[config.mk]
export PLATFORM = asap7
export DESIGN_NAME = mac_frame_acc
export DESIGN_NICKNAME = d
export VERILOG_FILES = /design/src/rtl/mac_frame_acc.sv
export SDC_FILE = /design/constraint.sdc
export NUM_CORES = 1
export LEC_CHECK = 0
export BUFFER_PORTS_ARGS = -buffer_cell BUFx2_ASAP7_75t_R
export CAP_MARGIN = 25
export CORE_UTILIZATION = 63
export CORNER = TC
export CTS_CLUSTER_DIAMETER = 5
export DETAILED_ROUTE_END_ITERATION = 10
export MAX_ROUTING_LAYER = M5
export PLACE_DENSITY = 0.81
export SLEW_MARGIN = 10
export SYNTH_ARGS = -nofsm -noshare
export SYNTH_HDL_FRONTEND = slang
export SYNTH_SLANG_ARGS = --single-unit
[constraint.sdc]
# times in ps, capacitances in fF
create_clock -name clk -period 840 [get_ports clk]
set_input_delay 252 -clock clk [delete_from_list [all_inputs] [get_ports clk]]
set_output_delay 252 -clock clk [all_outputs]
set_load 1 [all_outputs]
[src/rtl/mac_frame_acc.sv]
// mac_frame_acc: four-stage multi-lane multiply-accumulate over frames.
// Each accepted beat contributes the sum of LANES signed products a[i]*b[i].
// Beats are summed until an eof beat, then the frame total, its beat count and
// a sticky overflow flag are presented on a valid/ready output.
// Ports:
//   clk, reset_n          clock, asynchronous active-low reset
//   in_valid/in_ready     input beat handshake (in_ready = global advance)
//   a, b                  packed signed lane operands
//   eof                   accepted beat is the last of its frame
//   out_valid/out_ready   frame result handshake
//   result                signed frame sum (saturated or wrapped)
//   frame_len             beats in the reported frame (saturating)
//   overflow              accumulator overflowed during the reported frame
module mac_frame_acc #(
   parameter int unsigned LANES     = 4,
   parameter int unsigned A_WIDTH   = 8,
   parameter int unsigned B_WIDTH   = 8,
   parameter int unsigned OUT_WIDTH = 20,
   parameter int unsigned SATURATE  = 1,
   parameter int unsigned LEN_WIDTH = 16
) (
   input  logic                         clk,
   input  logic                         reset_n,
   input  logic                         in_valid,
   output logic                         in_ready,
   input  logic [LANES*A_WIDTH-1:0]     a,
   input  logic [LANES*B_WIDTH-1:0]     b,
   input  logic                         eof,
   output logic                         out_valid,
   input  logic                         out_ready,
   output logic signed [OUT_WIDTH-1:0]  result,
   output logic [LEN_WIDTH-1:0]         frame_len,
   output logic                         overflow
);

   localparam int unsigned PW = A_WIDTH + B_WIDTH;
   localparam int unsigned SW = PW + $clog2(LANES);
   localparam int unsigned EW = OUT_WIDTH + 1;
   localparam logic signed [OUT_WIDTH-1:0] ACC_MAX = {1'b0, {(OUT_WIDTH-1){1'b1}}};
   localparam logic signed [OUT_WIDTH-1:0] ACC_MIN = {1'b1, {(OUT_WIDTH-1){1'b0}}};

   // Accumulator must hold at least one full beat sum without loss.
   if (OUT_WIDTH < SW) begin : g_width_check
      $error("mac_frame_acc: OUT_WIDTH too small for A_WIDTH+B_WIDTH+clog2(LANES)");
   end

   logic advance;
   assign advance  = !(out_valid && !out_ready);
   assign in_ready = advance;

   // S0: input register
   logic                     v0, e0;
   logic [LANES*A_WIDTH-1:0] a0;
   logic [LANES*B_WIDTH-1:0] b0;

   always_ff @(posedge clk or negedge reset_n) begin
      if (!reset_n) begin
         v0 <= 1'b0;
         e0 <= 1'b0;
         a0 <= '0;
         b0 <= '0;
      end else if (advance) begin
         v0 <= in_valid;
         e0 <= in_valid && eof;
         a0 <= a;
         b0 <= b;
      end
   end

   // S1: full-width signed per-lane products
   logic                 v1, e1;
   logic signed [PW-1:0] p_c [LANES];
   logic signed [PW-1:0] p1  [LANES];

   always_comb begin
      for (int i = 0; i < int'(LANES); i++) begin
         p_c[i] = PW'($signed(a0[i*A_WIDTH +: A_WIDTH])) * PW'($signed(b0[i*B_WIDTH +: B_WIDTH]));
      end
   end

   always_ff @(posedge clk or negedge reset_n) begin
      if (!reset_n) begin
         v1 <= 1'b0;
         e1 <= 1'b0;
         for (int i = 0; i < int'(LANES); i++) p1[i] <= '0;
      end else if (advance) begin
         v1 <= v0;
         e1 <= e0;
         for (int i = 0; i < int'(LANES); i++) p1[i] <= p_c[i];
      end
   end

   // S2: sign-extended sum of all lanes
   logic                 v2, e2;
   logic signed [SW-1:0] sum_c, s2;

   always_comb begin
      sum_c = '0;
      for (int i = 0; i < int'(LANES); i++) sum_c = sum_c + SW'(p1[i]);
   end

   always_ff @(posedge clk or negedge reset_n) begin
      if (!reset_n) begin
         v2 <= 1'b0;
         e2 <= 1'b0;
         s2 <= '0;
      end else if (advance) begin
         v2 <= v1;
         e2 <= e1;
         s2 <= sum_c;
      end
   end

   // S3: frame accumulation; 'first' marks that the next valid beat opens a frame
   logic signed [OUT_WIDTH-1:0] acc, acc_c;
   logic [LEN_WIDTH-1:0]        cnt, cnt_c;
   logic                        flag, flag_c, first;
   logic signed [EW-1:0]        ext_c;
   logic                        ovf_c;

   always_comb begin
      ext_c  = EW'(acc) + EW'(s2);
      ovf_c  = ext_c[EW-1] != ext_c[EW-2];
      acc_c  = ext_c[OUT_WIDTH-1:0];
      cnt_c  = (&cnt) ? cnt : cnt + LEN_WIDTH'(1);
      flag_c = flag || ovf_c;
      if (first) begin
         acc_c  = OUT_WIDTH'(s2);
         cnt_c  = LEN_WIDTH'(1);
         flag_c = 1'b0;
      end else if (ovf_c && (SATURATE != 0)) begin
         acc_c = ext_c[EW-1] ? ACC_MIN : ACC_MAX;
      end
   end

   always_ff @(posedge clk or negedge reset_n) begin
      if (!reset_n) begin
         acc       <= '0;
         cnt       <= '0;
         flag      <= 1'b0;
         first     <= 1'b1;
         out_valid <= 1'b0;
         result    <= '0;
         frame_len <= '0;
         overflow  <= 1'b0;
      end else begin
         if (advance && v2) begin
            acc   <= acc_c;
            cnt   <= cnt_c;
            flag  <= flag_c;
            first <= e2;
         end
         // A new result may replace the one being taken on the same edge.
         if (advance && v2 && e2) begin
            result    <= acc_c;
            frame_len <= cnt_c;
            overflow  <= flag_c;
            out_valid <= 1'b1;
         end else if (out_valid && out_ready) begin
            out_valid <= 1'b0;
         end
      end
   end

endmodule

==> results.toml, run 1 <==
[clock_tree]
path_clk_slew_ps = 10
hold_buffers = 0
insertion_delay_ps = 98
tritoncts = "built"
cts.sinks = 228
cts_buffer_depth = 3
cts-resized-gates = 0
cts-htree-levels = 2
postCtsSetupBuffers = 0
clockRootBuffer = "BUFx8"
cts_buffers = 38

[route]
wl_per_cell_um = 1.84
drt-total-wl_um = 5460
vias_per_cell = 6.88
drc_errors = 0
vias = 20500
ant_nets = 0
drt_first_pass_iters = 4
drt-initial-drc-count = 493

[floorplan]
start_util = 0.638
die_h_um = 24.7
core-area_um2 = 507
io_pins = 108
design.die.area_um2 = 608
rows = 83
dieWidth_um = 24.7

[timing]
min_period_ps = 798
skew_ps = 11.1
drv_slew = 0
worstMarginPinSlew_ps = 231
rsz0062_at_grt = "false"
setup_violations = 0
slew_headroom = 0.278
fin_ws_ps = 42.1
finalHoldViolations = 0
finalCritPeriodShare = 0.950
setup_tns_ps = 0
max_freq_ghz = 1.25
holdWs_ps = 56.8

[synth]
netlist_area_um2 = 324
yosys.area.top_type = "DFFASRHQNx1"
ys_seq_area_frac = 0.267
synth_common_cells = "432 x INVx1, 290 x NOR2x1, 228 x DFFASRHQNx1"
netlist_instances = 2515
yosys-top-cells-area = "DFFASRHQNx1 27%, FAx1 14%, NOR2x1 7.8%"
yosys_warnings = 1
ys_types = 45
avgSynthCellArea_um2 = 0.129
synth_flop_cell = "DFFASRHQNx1"
synth.most_common_cell = "INVx1"
ys_async_sr_fraction = 1.00
synth_seq_cells = 228
synth_top_area_share = 0.267

[cells_and_area]
area_delta_synth_final_pct = 9.77
drive_gt1_frac = 0.326
diodes = 0
instances_no_fill = 2972
nNetsFinal = 3062

[place]
dp.cells = 2902
place.port_buffers = 107
hpwlAfterDp_um = 4200
gp_congestion = 0.638
post-place-ws_ps = 54.8

[setup_path]
slowest_delay_ps = 132
end_kind = "flip-flop"
start_kind = "flip-flop"
crit_buf_inv = 3
crit_fanout = 14
cp.required_ps = 910
crit_slowest_cell = "FAx1"
cpLargestDelayFamily = "adder cells"
cpMostUsedCell = "MAJx2"
arrival_ps = 868
crit_chain = "NOR2x1, FAx1, INVx1, FAx1, INVx1, FAx1, INVx1, FAx1, MAJx2, MAJx2, MAJx2, MAJx2, MAJx2, MAJx2, MAJx2, XNOR2x1, AO21x1"
criticalPathCategory = "flip-flop to flip-flop"

[global_routing]
grt_pass1_wl_um = 9310
grt_max_degree = 153
grt_pass1_vias = 19700
grt_usage = 0.146
grt-ovfl-total = 0

[run_status]
status = "completed"

[hold_path]
hold_class = "flip-flop to flip-flop"

[flow_run]
drv_cap = 0
## metal layers
layer,GRT usage,up-vias,routed length (um)
M4,0.0197,125,460
M7,-,-,0
M6,-,0,0
M3,0.248,939,3000
M5,0.0218,0,129
M1,-,7626,-
M2,0.253,11800,1870
## worst register-to-register path: cells and delay by family (launching register included)
kind	cells	stage delay [ps]
flip-flops	1	110
AO/OA/AOI/OAI	1	20
AND/OR/NAND/NOR	1	42
buffers and inverters	3	63
XOR/XNOR	1	13
adder cells (fa/ha/maj)	11	525
## cell usage in the layout (no fill, tap or decap), drive strengths merged, types with 2 or more instances in the layout
cell and instances:
OR3 60, AND5 4, TIEHI 228, NAND2 111, AO221 3, AO32 3, OA21 103, OAI21 24
BUF 179, AND4 13, AOI211 3, AND2 121, MAJ 97, FA 217, AOI221 4, OA31 3
OR5 3, AND3 31, AOI21 24, OR2 98, AO31 6, AO21 159, OA221 2, OA22 10
XOR2 97, AOI22 6, NAND3 5, OR4 20, NOR2 291, OAI22 12, XNOR2 161, CKINVDC 4
AO22 9, INV 449, OA211 14, DFFASRHQN 228
## path summary, 6_finish.rpt
path | from | end | slack, ps | depth (start not counted)
hold / removal | frame_len[8] | frame_len[8] | 57 | 1
setup reg to reg | b0[25] | p1[14] | 42 | 17
max in group asynchronous | reset_n | a0[1] | 534 | 2
setup / recovery | b0[25] | p1[14] | 42 | 17
min in group asynchronous | reset_n | frame_len[3] | 150 | 1
hold reg to reg | frame_len[8] | frame_len[8] | 57 | 1
## area by class of cell
| class | count | area [um2] |
|---|---|---|
| sequential | 228 | 86.4 |
| tie | 228 | 9.97 |
| multi-input combinational | 1718 | 208 |
| inverter | 432 | 18.9 |
| tap | 166 | 4.84 |
| clock inverter | 21 | 3.35 |
| timing repair buffer | 130 | 10.2 |
| fill | 2569 | 152 |
| clock buffer | 49 | 13.3 |
## per-stage QoR
step | cell area (um2) | utilization
2_1_floorplan | 333 | -
4_1_cts | 355 | 0.700
6_report | 355 | 0.700
5_1_grt | 355 | 0.700
3_5_place_dp | 339 | 0.668
3_3_place_gp | 339 | 0.668
## sequential cells by signal, summed over array words and instances (netlist names)
name,count
e0,1
v1,1
cnt,16
e2,1
overflow,1
v2,1
acc,20
p1,64
out_valid,1
s2,18
e1,1
flag,1
a0,32
frame_len,16
b0,32
result,20
first,1
v0,1
## cells by family (layout without fill, tap and decap cells)
group	after synthesis	count (layout)	synth area share
and+or+nand+nor	758	758	0.209
buffers and inverters	568	632	0.0896
AOI/OAI and AO/OA	388	388	0.130
adders and majority gates	314	314	0.176
xor gates and xnor gates	258	258	0.128
DFF	228	228	0.267
other	1	228	0.000135
Power of run 1 is left out: the tool's default activity adds up to more than one toggle a clock period on the data nets, which glitch-free logic cannot reach.
==> run 2, diff against run 1 <==
CELL_PAD_IN_SITES_DETAIL_PLACEMENT = 0   (was unset)
CELL_PAD_IN_SITES_GLOBAL_PLACEMENT = 2   (was unset)
CORE_UTILIZATION = 42   (was 63)
PLACE_DENSITY = 0.87   (was 0.81)
SLEW_MARGIN = 25   (was 10)
==> run 2 against run 1 <==
Clock skew rose by 1.5 ps. Final cell count rose by 3.7%. Fmax rose by 2.7%. Routed wire length rose by 6.4%. Global-route usage fell by 4.1 points. Highest routed layer unchanged.
==> results.toml, run 2 (synthesized netlist as in run 1, its figures left out) <==
[clock_tree]
clockRootBuffer = "BUFx8"
cts-resized-gates = 0
insertion_delay_ps = 102
postCtsSetupBuffers = 0
cts-htree-levels = 2
tritoncts = "built"
cts_buffers = 47
cts_buffer_depth = 3
path_clk_slew_ps = 10
cts.sinks = 228
hold_buffers = 0

[hold_path]
hold_depth = 1
hp-start = "p1[0]"
hold_class = "flip-flop to flip-flop"
worstHoldEndpoint = "p1[0]"

[floorplan]
io_pins = 108
start_util = 0.424
rows = 102
core-area_um2 = 763
die_h_um = 29.8
dieWidth_um = 29.8
design.die.area_um2 = 885

[route]
drt-total-wl_um = 5810
ant_nets = 0
vias = 20300
drt_first_pass_iters = 4
drt-initial-drc-count = 416
wl_per_cell_um = 1.89
vias_per_cell = 6.60
drc_errors = 0

[setup_path]
arrival_ps = 850
start_kind = "flip-flop"
regToRegSetupSlack_ps = 63
worstReg2RegEnd = "p1[14]"
end_kind = "flip-flop"
criticalPathCategory = "flip-flop to flip-flop"
r2r-start = "b0[26]"
cp.required_ps = 913
rr_worst_depth = 17
crit_fanout = 11

[cells_and_area]
area_delta_synth_final_pct = 12.2
regMostFlops = "p1"
layout_commonest_cell = "INVx1"
fillers = 4000
drive_gt1_frac = 0.331
largest_reg_flops = 64
final_cell_mix = "431 x INVx1, 290 x NOR2x1, 228 x DFFASRHQNx1, 228 x TIEHIx1, 217 x FAx1"
diodes = 0
reg.largest.list = "p1: 64 flops, a0: 32 flops, b0: 32 flops"
nNetsFinal = 3072

[flow_run]
drv_cap = 0

[timing]
skew_ps = 12.5
finalCritPeriodShare = 0.925
worstMarginPinSlew_ps = 248
finalHoldViolations = 0
rsz0062_at_grt = "false"
drv_slew = 0
setup_violations = 0
min_period_ps = 777
max_freq_ghz = 1.29
slew_headroom = 0.224
setup_tns_ps = 0

[global_routing]
grt_usage = 0.105
grt_pass1_vias = 19600
grt_pass1_wl_um = 9690
grt-ovfl-total = 0
grt_max_degree = 108

[place]
hpwlAfterDp_um = 4430
gp_congestion = 0.632
place.port_buffers = 107

[run_status]
status = "completed"
## run 2: cell count changes in the layout (fill, tap and decap cells not counted), moves of 2 or more
cell	change
BUFx10	-2
BUFx16f	+9
BUFx2	-2
BUFx24	+2
BUFx8	+5
CKINVDCx16	-2
CKINVDCx6p67	+3
INVx3	+6
INVx4	-2
INVx5	+5
INVx6	-3
## run 2: how the worst max path moves through the flow
stage                 from  endpoint  slack (ps)  cells after the start
floorplan            b0[9]    p1[47]         134                     20
global placement    b0[28]    p1[14]          79                     17
detailed placement  b0[26]    p1[14]          70                     17
CTS                 b0[26]    p1[14]          61                     17
global route        b0[26]    p1[14]          28                     17
finish              b0[26]    p1[14]          63                     17
## run 2: stage by stage
step                 util  setup WS, ps  area [um2]  hold slack [ps]  cells
floorplan               -           134         333             54.8   2742
global placement    0.447          79.4         341             56.8   2991
detailed placement  0.447          70.0         341             57.2   2991
CTS                 0.475          61.1         362             57.0   3079
global route        0.476          28.1         363             58.0   3081
finish              0.476          62.8         363             56.7   3081
## run 2: worst max-delay path: stages (launching register included)
cell	delay, ps
DFFASRHQNx1	103
NOR2x1	38
FAx1	50
INVx1	20
FAx1	42
INVx1	20
FAx1	42
INVx1	19
FAx1	131
MAJx2	65
MAJx2	30
MAJx2	32
MAJx2	30
MAJx2	32
MAJx2	31
MAJx2	30
XNOR2x1	13
AO21x1	19
## run 2: area by class of cell
class	count	area [um2]	share of cell area
timing repair buffer	131	11.0	0.0302
clock inverter	28	4.29	0.0118
tie	228	9.97	0.0275
clock buffer	60	16.7	0.0461
tap	256	7.46	0.0206
sequential	228	86.4	0.238
inverter	432	18.9	0.0522
multi-input combinational	1718	208	0.573
## run 2: per-layer routing
layer	vias up	global-route usage	wire, um	part of all wire
M7	-	-	0	0
M6	0	-	0	0
M5	0	0.0148	135	0.023
M4	114	0.0157	365	0.063
M3	746	0.167	2970	0.51
M2	11800	0.196	2340	0.40
M1	7655	-	-	-
Power of run 2 is left out for the same reason.
==> run 3, diff against run 2 <==
CELL_PAD_IN_SITES_DETAIL_PLACEMENT = 2   (was 0)
==> run 3 against run 2 <==
Sequential share of layout area up 0.23 points. Register-to-register slack worse by 8 ps. Global-route usage increased by 1.7 points. Clock-buffer cell count fell by 5. Final area decreased by 0.96%. Via count increased by 2.1%. Routed wire length increased by 17%. Worst setup slack worse by 8.4 ps. Final cell count fell by 0.42%. Utilization fell by 0.46 points. Worst hold slack gained 0.47 ps.
==> results.toml, run 3 (synthesized netlist as in run 1, its figures left out) <==
[cells_and_area]
layout_commonest_cell = "INVx1"
diodes = 0
final_cell_mix = "431 x INVx1, 290 x NOR2x1, 228 x DFFASRHQNx1, 228 x TIEHIx1, 217 x FAx1"
design_area_um2 = 359
reg.largest.list = "p1: 64 flops, a0: 32 flops, b0: 32 flops"
area_delta_synth_final_pct = 11.1
instances_no_fill = 3068
drive_gt1_frac = 0.328
nNetsFinal = 3068
fillers = 4839
regMostFlops = "p1"
largest_reg_flops = 64

[setup_path]
criticalPathCategory = "flip-flop to flip-flop"
cp.required_ps = 912
regToRegSetupSlack_ps = 54
crit_chain = "NOR2x1, XOR2x2, XNOR2x2, OR2x2, INVx1, FAx1, INVx1, FAx1, MAJx2, MAJx2, MAJx2, MAJx2, MAJx2, MAJx2, MAJx2, MAJx2, XNOR2x1, AO21x1"
end_kind = "flip-flop"
arrival_ps = 858
rr_worst_depth = 18
worstReg2RegEnd = "p1[14]"
start_kind = "flip-flop"
slowest_delay_ps = 127
crit_slowest_cell = "FAx1"
crit_fanout = 10
r2r-start = "b0[28]"
cpMostUsedCell = "MAJx2"

[route]
drt_first_pass_iters = 4
drt-initial-drc-count = 510
dr_wl_m4_um = 322
m2_length_um = 2600
wl_m3_um = 3720
vias = 20700
wl_per_cell_um = 2.21
vias_per_cell = 6.76
highest_layer = "M5"
ant_nets = 0
drt-total-wl_um = 6780
drc_errors = 0

[timing]
min_period_ps = 786
drv_slew = 0
fin_ws_ps = 54.4
setup_tns_ps = 0
worstMarginPinSlew_ps = 264
finalCritPeriodShare = 0.935
rsz0062_at_grt = "false"
skew_ps = 12.2
slew_headroom = 0.175
setup_violations = 0
max_freq_ghz = 1.27
finalHoldViolations = 0

[floorplan]
core-area_um2 = 763
die_h_um = 29.8
design.die.area_um2 = 885
dieWidth_um = 29.8
start_util = 0.424
io_pins = 108
rows = 102

[clock_tree]
cts.sinks = 228
cts-htree-levels = 2
tritoncts = "built"
cts_buffers = 43
hold_buffers = 0
cts_buffer_depth = 3
path_clk_slew_ps = 11
clockRootBuffer = "BUFx8"
postCtsSetupBuffers = 0
insertion_delay_ps = 96
cts-resized-gates = 0

[place]
dpl-instance-area_um2 = 341
gp_congestion = 0.632
hpwlAfterDp_um = 5180
place.port_buffers = 107
post-place-ws_ps = 59.0
dp.cells = 2991

[hold_path]
hold_class = "flip-flop to flip-flop"
hold_depth = 1
hp-start = "p1[32]"
worstHoldEndpoint = "p1[32]"

[global_routing]
grt_max_degree = 108
grt_usage = 0.122
grt_pass1_wl_um = 11100
grt_pass1_vias = 21800
grt-ovfl-total = 0

[run_status]
status = "completed"

[flow_run]
drv_cap = 0
-- run 3: worst max-delay path by stage --
| stage | from | cells past startpoint | end | slack, ps |
|---|---|---|---|---|
| after floorplan | b0[9] | 20 | p1[47] | 134 |
| final | b0[28] | 18 | p1[14] | 54 |
| after global routing | b0[28] | 16 | p1[14] | 23 |
| after global placement | b0[28] | 17 | p1[14] | 79 |
| after detailed placement | b0[28] | 16 | p1[14] | 59 |
| after CTS | b0[26] | 17 | p1[14] | 54 |
-- run 3: final cells by class --
type / count / area, um2 / share of cell area
multi-input combinational: 1718 / 208 / 0.579
sequential: 228 / 86.4 / 0.240
inverter: 432 / 18.9 / 0.0527
clock buffer: 55 / 15.1 / 0.0421
timing repair buffer: 131 / 11.0 / 0.0305
tie: 228 / 9.97 / 0.0277
tap: 256 / 7.46 / 0.0208
clock inverter: 20 / 2.41 / 0.00669
-- run 3: worst max-delay path, delay by kind of cell, from the launching register on --
family | cells | cell delay, ps
simple gates | 2 | 66
fa+ha+maj | 10 | 442
flops | 1 | 108
compound gates | 1 | 20
buf+inv | 2 | 32
xor+xnor | 3 | 91
-- run 3: per-layer routing --
metal,up-vias,track usage
M7,-,-
M6,0,-
M5,0,0.0147
M4,109,0.0150
M3,661,0.213
M2,12300,0.210
M1,7640,-
-- run 3: through the flow --
step	utilization	hold WS (ps)
after floorplan	-	54.8
after global placement	0.447	56.8
after detailed placement	0.447	57.2
after CTS	0.470	57.0
after global routing	0.471	58.1
final	0.471	57.1
Power of run 3 is left out for the same reason.
